## src/rtl/hilo_muldiv_unit.sv

```systemverilog
// Iterative radix-2 multiply / restoring divide unit holding the HI/LO pair.
// Optional feature macro: MULDIV_SIGNED_EN (op[0] selects signed mult/div).
module hilo_muldiv_unit #(
    parameter int XLEN = 32
) (
    input  logic            clk,
    input  logic            reset,
    input  logic            start,
    input  logic [1:0]      op,
    input  logic [XLEN-1:0] rs_val,
    input  logic [XLEN-1:0] rt_val,
    input  logic            hi_we,
    input  logic            lo_we,
    input  logic [XLEN-1:0] wdata,
    output logic            busy,
    output logic            done,
    output logic            div_zero,
    output logic [XLEN-1:0] hi,
    output logic [XLEN-1:0] lo
);
    localparam int CW = $clog2(XLEN);

    typedef enum logic [1:0] {IDLE, RUN, FIX} state_e;

    state_e              state_q, state_d;
    logic [CW-1:0]       cnt_q, cnt_d;
    logic [2*XLEN-1:0]   acc_q, acc_d;
    logic [XLEN-1:0]     opb_q, opb_d;
    logic                is_div_q, is_div_d;
    logic [XLEN-1:0]     hi_q, hi_d, lo_q, lo_d;
    logic                done_q, done_d, dz_q, dz_d;

    logic [XLEN-1:0]     mag_a, mag_b;
    logic [2*XLEN-1:0]   fix_prod;
    logic [XLEN-1:0]     fix_quo, fix_rem;
    logic [XLEN:0]       div_shift, div_diff, mul_sum;

`ifdef MULDIV_SIGNED_EN
    logic neg_a, neg_b, neg_res_q, neg_rem_q;

    assign neg_a = op[0] & rs_val[XLEN-1];
    assign neg_b = op[0] & rt_val[XLEN-1];
    assign mag_a = neg_a ? -rs_val : rs_val;
    assign mag_b = neg_b ? -rt_val : rt_val;

    // Remainder follows the dividend; product/quotient follow the sign XOR.
    always_ff @(posedge clk) begin
        if (state_q == IDLE && start) begin
            neg_res_q <= neg_a ^ neg_b;
            neg_rem_q <= neg_a;
        end
    end

    assign fix_prod = neg_res_q ? -acc_q : acc_q;
    assign fix_quo  = neg_res_q ? -acc_q[XLEN-1:0] : acc_q[XLEN-1:0];
    assign fix_rem  = neg_rem_q ? -acc_q[2*XLEN-1:XLEN] : acc_q[2*XLEN-1:XLEN];
`else
    logic unused_op0;

    assign unused_op0 = op[0];
    assign mag_a      = rs_val;
    assign mag_b      = rt_val;
    assign fix_prod   = acc_q;
    assign fix_quo    = acc_q[XLEN-1:0];
    assign fix_rem    = acc_q[2*XLEN-1:XLEN];
`endif

    // acc holds {partial product, multiplier} or {remainder, dividend/quotient}.
    assign div_shift = {acc_q[2*XLEN-1:XLEN], acc_q[XLEN-1]};
    assign div_diff  = div_shift - {1'b0, opb_q};
    assign mul_sum   = {1'b0, acc_q[2*XLEN-1:XLEN]}
                     + {1'b0, (acc_q[0] ? opb_q : {XLEN{1'b0}})};

    always_comb begin
        state_d  = state_q;
        cnt_d    = cnt_q;
        acc_d    = acc_q;
        opb_d    = opb_q;
        is_div_d = is_div_q;
        hi_d     = hi_q;
        lo_d     = lo_q;
        done_d   = 1'b0;
        dz_d     = dz_q;
        case (state_q)
            IDLE: begin
                if (hi_we) hi_d = wdata;
                if (lo_we) lo_d = wdata;
                if (start) begin
                    if (op[1] && rt_val == {XLEN{1'b0}}) begin
                        done_d = 1'b1;
                        dz_d   = 1'b1;
                    end else begin
                        state_d  = RUN;
                        cnt_d    = '0;
                        is_div_d = op[1];
                        opb_d    = mag_b;
                        acc_d    = {{XLEN{1'b0}}, mag_a};
                    end
                end
            end
            RUN: begin
                if (is_div_q) begin
                    acc_d = div_diff[XLEN]
                          ? {div_shift[XLEN-1:0], acc_q[XLEN-2:0], 1'b0}
                          : {div_diff[XLEN-1:0], acc_q[XLEN-2:0], 1'b1};
                end else begin
                    acc_d = {mul_sum, acc_q[XLEN-1:1]};
                end
                cnt_d = cnt_q + CW'(1);
                if (cnt_q == CW'(XLEN - 1)) state_d = FIX;
            end
            FIX: begin
                if (is_div_q) begin
                    lo_d = fix_quo;
                    hi_d = fix_rem;
                end else begin
                    hi_d = fix_prod[2*XLEN-1:XLEN];
                    lo_d = fix_prod[XLEN-1:0];
                end
                done_d  = 1'b1;
                dz_d    = 1'b0;
                state_d = IDLE;
            end
            default: state_d = IDLE;
        endcase
    end

    always_ff @(posedge clk) begin
        if (reset) begin
            state_q <= IDLE;
            cnt_q   <= '0;
            hi_q    <= '0;
            lo_q    <= '0;
            done_q  <= 1'b0;
            dz_q    <= 1'b0;
        end else begin
            state_q <= state_d;
            cnt_q   <= cnt_d;
            hi_q    <= hi_d;
            lo_q    <= lo_d;
            done_q  <= done_d;
            dz_q    <= dz_d;
        end
    end

    always_ff @(posedge clk) begin
        acc_q    <= acc_d;
        opb_q    <= opb_d;
        is_div_q <= is_div_d;
    end

    assign busy     = (state_q != IDLE);
    assign done     = done_q;
    assign div_zero = dz_q;
    assign hi       = hi_q;
    assign lo       = lo_q;
endmodule

```

## config.mk

```make
export PLATFORM = ihp-sg13g2
export DESIGN_NAME = hilo_muldiv_unit
export DESIGN_NICKNAME = d
export VERILOG_FILES = /design/src/rtl/hilo_muldiv_unit.sv
export SDC_FILE = /design/constraint.sdc
export NUM_CORES = 1
export LEC_CHECK = 0
export BUFFER_PORTS_ARGS = -buffer_cell sg13g2_buf_2
export CORE_MARGIN = 20
export CORE_UTILIZATION = 36
export CTS_CLUSTER_DIAMETER = 120
export DETAILED_ROUTE_END_ITERATION = 8
export GPL_TIMING_DRIVEN = 1
export PLACE_DENSITY = 0.59
export SETUP_SLACK_MARGIN = 0.02
export SLEW_MARGIN = 20
export SYNTH_ARGS = -nofsm -noshare
export SYNTH_HDL_FRONTEND = slang
export SYNTH_SLANG_ARGS = --single-unit
```

## constraint.sdc

```tcl
create_clock -name clk -period 2.3 [get_ports clk]
set_input_delay 0.23 -clock clk [delete_from_list [all_inputs] [get_ports clk]]
set_output_delay 0.23 -clock clk [all_outputs]
set_load 0.05 [all_outputs]
```

==> impl_metrics.ini, run 1 <==
[yosys]
yosysWarnings = 1
yosysMostFrequentCell = nor2_1
synth.distinct_cells = 36
syn_avg_cell_area_um2 = 13.8
ys.flop_type = dfrbpq_1
synthTopCellsByArea = dfrbpq_1 (35%), mux2_1 (8.8%), nor2_1 (6.4%)
synth_area_leader_cell = dfrbpq_1
synth-seq-cells = 170
ys_seq_area_share_pct = 35.0
synthCells = 1723
synth_commonest_cells = nor2_1 (211), dfrbpq_1 (170), nand2_1 (168)
netlist_area_um2 = 23800
synth.top_cell.area_share_pct = 35.0

[global_route]
grt_pass1_vias = 14000
grt_first_pass_wirelength_um = 97900
antenna_found_initial = 0
grt_max_degree = 17
grt.total_usage_pct = 9.39
gr-total-overflow = 0

[route]
vias_per_cell = 5.87
wl_um = 65000
dr_wl_metal4_um = 2630
vias = 13900
dr.pass1.iters = 7
ant_nets = 0
drt_iter0_markers = 871
metal3_length_um = 28900
wl_metal2_um = 33400
drc = 0
avgRoutedWirePerCell_um = 27.4

[setup_path]
rrSetupSlack_ps = -290
end_kind = flip-flop
cp_max_fo = 8
crit_path_max_incr_delay_ps = 230
slowest_stage = a221oi_1
crit_top_cell = a221oi_1
path_cells = nor2b_2 > a221oi_1 > a221oi_1 > buf_2 > or4_1 > a21o_1 > nand4_1 > buf_2 > a221oi_1 > or4_1 > a22oi_1 > nor2_2 > buf_8 > buf_16 > buf_1 > a21oi_2 > xnor2_1 > o21ai_1
arrival_ps = 2830
cp.required_ps = 2550
startpoint_type = flip-flop
worstSetupPathType = flip-flop to flip-flop

[place]
io_buffers = 168
dpl_worst_slack_ps = -363
place_hpwl_um = 52800
gp_congestion = 0.528
dp_cells = 2275

[die]
tapCellCount = 0
std_cell_rows = 67
num_io_pins = 170
initial_core_util_pct = 36.6
core_area_um2 = 65000
die_w_um = 297
fp.dieH_um = 297
dieArea_um2 = 88400

[final_layout]
syn2layout_area_growth_pct = 27.0
fin_util_pct = 46.5
drive_above_1_share_pct = 14.1
final_cell_count_no_fill = 2370
antenna-diode-count = 0
nets = 2465

[timing]
slew_violations = 0
max_clock_freq_mhz = 387
setup_tns_ps = -7640
worst_slack_ps = -286
hold_viol = 0
timing.final.crit_period_ps = 2590
timing.final.crit_share_pct = 112
rsz0062_at_grt = true
clock_skew_ps = 10.1
setup_viol = 33
drv_fanout = 1
relSlewSlack_pct = 81.0
worst_pin_slew_ps = 476

[status]
status = complete, but fails checks
failed_checks = max-fanout violations, negative setup slack

[pwr]
powerDensity_nw_per_um2 = 381
power_frac_seq_pct = 41.2
internal-power_uw = 8150
p_sw_share_pct = 29.2
p_comb_share_pct = 31.5
p_sw_uw = 3370
p_total_uw = 11500
leakage_uw = 2.32
clkPwrFrac_pct = 27.3
ir_drop_uv = 8630

[clocking]
cts_root_buf = buf_8
clk_pin_slew_ps = 30
cts_buffers = 49
cts_buffer_depth = 3
insertion_delay_ps = 380
cts_tree = done
h-tree-depth = 5
clock_sinks = 170

[flow_run]
maxCapViolCount = 0

[min_path]
hp-class = input port to flip-flop
-- layer usage --
metal / vias to the layer above / global-route usage, % / part of all wire, %
Metal1: 7145 / - / -
Metal2: 6362 / 22.9 / 51
Metal3: 401 / 15.2 / 44
Metal4: 7 / 0.280 / 4.0
Metal5: - / 0 / 0.026
-- worst paths after layout --
kind                end  cells after the start  startpoint
max           acc_q[40]                     18   acc_q[43]
min           opb_q[11]                      3  rt_val[11]
max reg2reg   acc_q[40]                     18   acc_q[43]
min reg2reg  state_q[1]                      2    cnt_q[4]
-- layout by cell type (no fill, tap or decap), types with 22 or more instances in the layout --
cell type / n
a21o_1: 24
a21oi_1: 91
a221oi_1: 29
a22oi_1: 96
buf_1: 381
buf_2: 215
buf_8: 45
dfrbpq_1: 160
inv_1: 57
mux2_1: 116
nand2_1: 167
nand2b_1: 40
nand3_1: 36
nor2_1: 211
nor2b_1: 22
nor3_1: 78
o21ai_1: 153
tiehi: 170
xnor2_1: 95
-- power by group through the flow --
stage | sequential (uW) | clock (uW) | combinational [uW]
final | 4750 | 3140 | 3630
after detailed placement | 4770 | 0 | 3390
after global placement | 4770 | 0 | 3350
after global routing | 4790 | 3300 | 3960
after CTS | 4750 | 3170 | 3500
after floorplan | 4720 | 0 | 2360
-- final cells by class --
cell class,count,area [um2]
clock buffer,49,1500
fill,4045,34800
tie,170,1230
clock inverter,10,54.4
inverter,54,307
timing repair buffer,623,5320
multi-input combinational,1294,13500
sequential,170,8350
-- critical path, delay by kind of cell, from the launching register on --
kind / cells / cell delay [ps]
simple gates: 5 / 720
compound gates: 7 / 890
buf+inv: 5 / 540
xor+xnor: 1 / 100
flops: 1 / 190
-- state kept, by name, summed over array words and instances, names as in the netlist --
register	cells
is_div_q	1
div_zero	1
cnt_q	5
acc_q	64
state_q	2
done	1
lo	32
opb_q	32
hi	32
-- stage by stage --
stage	hold slack, ps	cell area (um2)
2_1_floorplan	274	25100
3_3_place_gp	290	28100
3_5_place_dp	301	28100
4_1_cts	1.86	30000
5_1_grt	2.05	30300
6_report	35.1	30300
-- cells by family (layout without fill, tap and decap cells) --
| kind of cell | after synthesis | count (layout) | synth area share (%) |
|---|---|---|---|
| AOI/OAI and AO/OA | 407 | 407 | 17.2 |
| xor gates and xnor gates | 108 | 108 | 6.58 |
| buffers and inverters | 258 | 736 | 8.98 |
| DFF | 170 | 170 | 35.0 |
| muxes | 116 | 116 | 8.83 |
| other | 1 | 170 | 0.0305 |
| and+or+nand+nor | 663 | 663 | 23.4 |
-- timing repair --
item                                    4_1_cts  5_1_grt
gates cloned                                  0        0
gates resized for setup                      35       27
hold buffers                                  4        0
hold endpoints to repair                      4        0
pin swaps                                    25       37
setup buffers                                19       17
endpoints found under the setup margin       33       33
Note: power is estimated with default switching activity, not from simulation.
==> inputs of run 2 (changes only) <==
- CORE_UTILIZATION: 36 -> 30
- PLACE_DENSITY: 0.59 -> 0.51
==> run 2 against run 1 <==
The flow still finishes with violations (max-fanout violations, negative setup slack). Utilization is 6.2 points lower. Non-clock buffer count is 40 higher. Sequential share of layout area is 0.93 points lower. Clock power is 39% higher. Die area is 17% higher. Combinational power is 3% higher. First-iteration DRC count is 10% lower. Worst setup slack worse by 7.5 ps. Critical path depth stayed put. Count of clock-buffer cells in the layout stayed put. Wire length is 7.8% higher. Sequential cell count stayed put.
==> impl_metrics.ini, run 2 (synthesis gave the netlist of run 1 again) <==
[status]
status = complete, but fails checks
failed_checks = max-fanout violations, negative setup slack

[final_layout]
layout_commonest_cell = buf_1
syn2layout_area_growth_pct = 31.4
stdcell_area_um2 = 31300
fin_util_pct = 40.3
drive_above_1_share_pct = 14.8
final_cell_count_no_fill = 2410
layout_common_cells = buf_1 (399), buf_2 (230), nor2_1 (211)
largest_reg_flops = 64
top_register = acc_q
nets = 2505
antenna-diode-count = 0

[setup_path]
reg2reg_depth = 18
end_kind = flip-flop
arrival_ps = 2760
rr_startpoint = acc_q[0]
startpoint_type = flip-flop
cp_max_fo = 6
worstSetupPathType = flip-flop to flip-flop
cp-startpoint = acc_q[0]
cp.required_ps = 2470

[global_route]
gr-total-overflow = 0
grt_max_degree = 17
grt_pass1_vias = 14300
grt.total_usage_pct = 8.73
grt_first_pass_wirelength_um = 104000
antenna_found_initial = 0

[timing]
clock_skew_ps = 10.6
relSlewSlack_pct = 77.4
rsz0062_at_grt = true
slew_violations = 0
drv_fanout = 1
timing.final.crit_period_ps = 2590
timing.final.crit_share_pct = 113
worst_pin_slew_ps = 567
hold_viol = 0
max_clock_freq_mhz = 386
worst_slack_ps = -293
setup_viol = 33

[place]
io_buffers = 168
dp_cells = 2293
dpl_worst_slack_ps = -455
gp_congestion = 0.522
placed_cell_area_um2 = 28300
place_hpwl_um = 56900

[route]
drt_iter0_markers = 781
vias_per_cell = 5.88
dr_wl_metal4_um = 2930
top_layer = Metal5
metal3_length_um = 31300
wl_um = 70000
ant_nets = 0
dr.pass1.iters = 4
avgRoutedWirePerCell_um = 29.0
drc = 0
vias = 14200
wl_metal2_um = 35800

[min_path]
hp-class = input port to flip-flop
min-delay-start = rt_val[21]
hold_depth = 3

[clocking]
h-tree-depth = 5
cts_buffers = 49
clock_sinks = 170
cts_buffer_depth = 3
cts_root_buf = buf_16
insertion_delay_ps = 300
cts_tree = done
clk_pin_slew_ps = 20

[die]
tapCellCount = 0
std_cell_rows = 73
dieArea_um2 = 104000
initial_core_util_pct = 30.7
num_io_pins = 170
die_w_um = 322
fp.dieH_um = 322
core_area_um2 = 77600

[flow_run]
maxCapViolCount = 0

[pwr]
ir_drop_uv = 9370
leakage_uw = 3.05
powerDensity_nw_per_um2 = 410
p_total_uw = 12800
-- run 2: cell types whose count changed in the layout (fill, tap and decap cells not counted), sizes merged --
cell	previous run	this run
buf	668	712
dlygate4sd3	4	0
-- run 2: stage by stage --
step	TNS, ps	hold WS, ps
final	-4660	109
after global routing	-10860	67.3
after CTS	-4460	63.4
after detailed placement	-13720	296
after global placement	-11400	290
after floorplan	0	274
-- run 2: critical path, cell delays in order (launching register included) --
cell and delay [ps]:
dfrbpq_2 230, nand2_2 80, xnor2_1 140, and3_1 110, a221oi_1 250, buf_8 150
o21ai_1 60, buf_2 110, o21ai_1 160, buf_1 120, a22oi_1 110, buf_1 100
a22oi_1 130, buf_1 120, a22oi_1 90, nor4_2 170, xnor2_1 120, a22oi_1 160
o21ai_1 60
-- run 2: where the power goes --
| part | switching (uW) | internal (uW) |
|---|---|---|
| clock | 1250 | 3100 |
| combinational | 2130 | 1620 |
| sequential | 243 | 4500 |
| total | 3620 | 9220 |
-- run 2: timing repair --
action | CTS | global route
pin swaps | 34 | 37
setup endpoints to repair | 33 | 33
setup buffers | 41 | 20
resized for setup | 28 | 41
hold buffers | 0 | 0
-- run 2: path summary, 6_finish.rpt --
check	end	slack, ps
hold reg to reg	state_q[1]	300
setup / recovery	acc_q[58]	-290
hold / removal	opb_q[21]	110
setup reg to reg	acc_q[58]	-290
-- run 2: layout make-up --
class / count / area [um2]
Timing Repair Buffer: 663 / 5670
Fill cell: 5042 / 46300
Tie cell: 170 / 1230
Clock inverter: 10 / 54.4
Clock buffer: 49 / 2220
Sequential cell: 170 / 8340
Inverter: 54 / 307
Multi-Input combinational cell: 1294 / 13500
-- run 2: layer usage --
metal,vias to the layer above,GRT usage [%]
Metal5,-,0
Metal4,2,0.107
Metal1,7233,-
Metal2,6475,21.4
Metal3,453,14.2
==> inputs of run 3 (changes only) <==
- CORE_ASPECT_RATIO: default -> 0.5
- CTS_BUF_LIST: default -> sg13g2_buf_16
==> run 3 against run 2 <==
The run still ends with max-fanout violations, negative setup slack unresolved. Maximum frequency up 0.65%. Count of clock-buffer cells in the layout unchanged. Sequential power about the same. Largest power group unchanged. Highest routed layer is now Metal4.
==> impl_metrics.ini, run 3 (synthesis gave the netlist of run 1 again) <==
[route]
vias_per_cell = 5.76
dr.pass1.iters = 5
wl_um = 69000
ant_nets = 0
drc = 0
dr_wl_metal4_um = 2100
vias = 13700
metal3_length_um = 30300
avgRoutedWirePerCell_um = 29.0
wl_metal2_um = 36600
drt_iter0_markers = 697

[setup_path]
rrSetupSlack_ps = -280
r2r_end = acc_q[35]
reg2reg_depth = 19
worstSetupPathType = flip-flop to flip-flop
cp-startpoint = acc_q[44]
crit_path_end = acc_q[35]
end_kind = flip-flop
cp.required_ps = 2460
arrival_ps = 2730
startpoint_type = flip-flop
rr_startpoint = acc_q[44]
cp_max_fo = 6

[flow_run]
maxCapViolCount = 0

[final_layout]
antenna-diode-count = 0
multi_input_area_um2 = 13600
fin_util_pct = 40.2
final_cell_count_no_fill = 2381
nets = 2476
largest_reg_flops = 64
nFillCells = 5024
seq_area_um2 = 8340
top_register = acc_q
stdcell_area_um2 = 31500
layout_common_cells = buf_1 (360), buf_2 (228), nor2_1 (210)
syn2layout_area_growth_pct = 32.2
drive_above_1_share_pct = 15.9
layout_commonest_cell = buf_1

[place]
dp_cells = 2282
io_buffers = 168
placed_cell_area_um2 = 28400
place_hpwl_um = 56400
gp_congestion = 0.472

[die]
initial_core_util_pct = 30.4
std_cell_rows = 52
die_w_um = 439
fp.dieH_um = 239
core_area_um2 = 78300
num_io_pins = 170
tapCellCount = 0
dieArea_um2 = 105000

[timing]
max_clock_freq_mhz = 388
drv_fanout = 1
rsz0062_at_grt = true
timing.final.crit_share_pct = 112
setup_tns_ps = -7350
timing.final.crit_period_ps = 2580
relSlewSlack_pct = 75.6
hold_viol = 0
worst_pin_slew_ps = 612
setup_viol = 33
worst_slack_ps = -277
clock_skew_ps = 21.4
slew_violations = 0

[global_route]
grt.total_usage_pct = 8.38
grt_first_pass_wirelength_um = 102000
antenna_found_initial = 0
grt_max_degree = 17
gr-total-overflow = 0
grt_pass1_vias = 14100

[status]
status = complete, but fails checks
failed_checks = max-fanout violations, negative setup slack

[min_path]
hold_depth = 3
hp-class = input port to flip-flop

[clocking]
insertion_delay_ps = 310
cts_root_buf = buf_16
cts_hold_buf = 0
h-tree-depth = 5
clk_pin_slew_ps = 20
cts_tree = done
cts_buffers = 49
clock_sinks = 170
cts_buffer_depth = 3

[pwr]
p_total_uw = 12900
leakage_uw = 3.10
ir_drop_uv = 6200
powerDensity_nw_per_um2 = 409
run 3: power breakdown:
part           internal [uW]  switching [uW]
combinational           1670            2120
sequential              4500             252
clock                   3100            1250
run 3: final cells by class:
class | count | area share, %
multi-input cells | 1294 | 43.1
flip-flops and latches | 170 | 26.5
repair buffers | 634 | 18.3
clock buffers | 49 | 7.06
tie cells | 170 | 3.92
inverters | 54 | 0.974
clock inverters | 10 | 0.173
run 3: worst min path at each step:
stage	startpoint	end	slack, ps
2_1_floorplan	cnt_q[4]	state_q[1]	270
3_3_place_gp	div_zero	div_zero	280
3_5_place_dp	div_zero	div_zero	290
4_1_cts	rs_val[15]	acc_q[15]	80
5_1_grt	rs_val[29]	acc_q[29]	60
6_report	rt_val[24]	opb_q[24]	110
run 3: metal layers:
metal	track usage, %	vias up	share of wire (%)
Metal1	-	7177	-
Metal2	20.4	6260	53
Metal3	13.7	286	44
Metal4	0.00796	0	3.0
Metal5	0	-	0
run 3: timing repair:
item	CTS	global route
resized for setup	67	14
setup endpoints to repair	33	33
setup buffers	34	8
pin swaps	53	41
hold endpoints to repair	0	0
run 3: metrics by stage:
step | hold slack, ps | setup slack, ps
floorplan | 274 | 45.7
CTS | 75.1 | -258
global route | 57.0 | -492
global placement | 284 | -253
detailed placement | 292 | -323
finish | 112 | -277
run 3: worst max-delay path: stages, from the launching register on:
cell and delay, ps:
dfrbpq_2 190, nand2b_1 110, a221oi_1 210, a221oi_1 130, buf_2 120, or4_1 200, a21o_1 140, nand4_1 60
buf_2 100, a221oi_1 70, buf_2 110, buf_1 70, or4_1 210, a22oi_1 140, nor2_2 100, buf_8 110
buf_2 80, a22oi_1 90, xnor2_1 100, o21ai_1 90
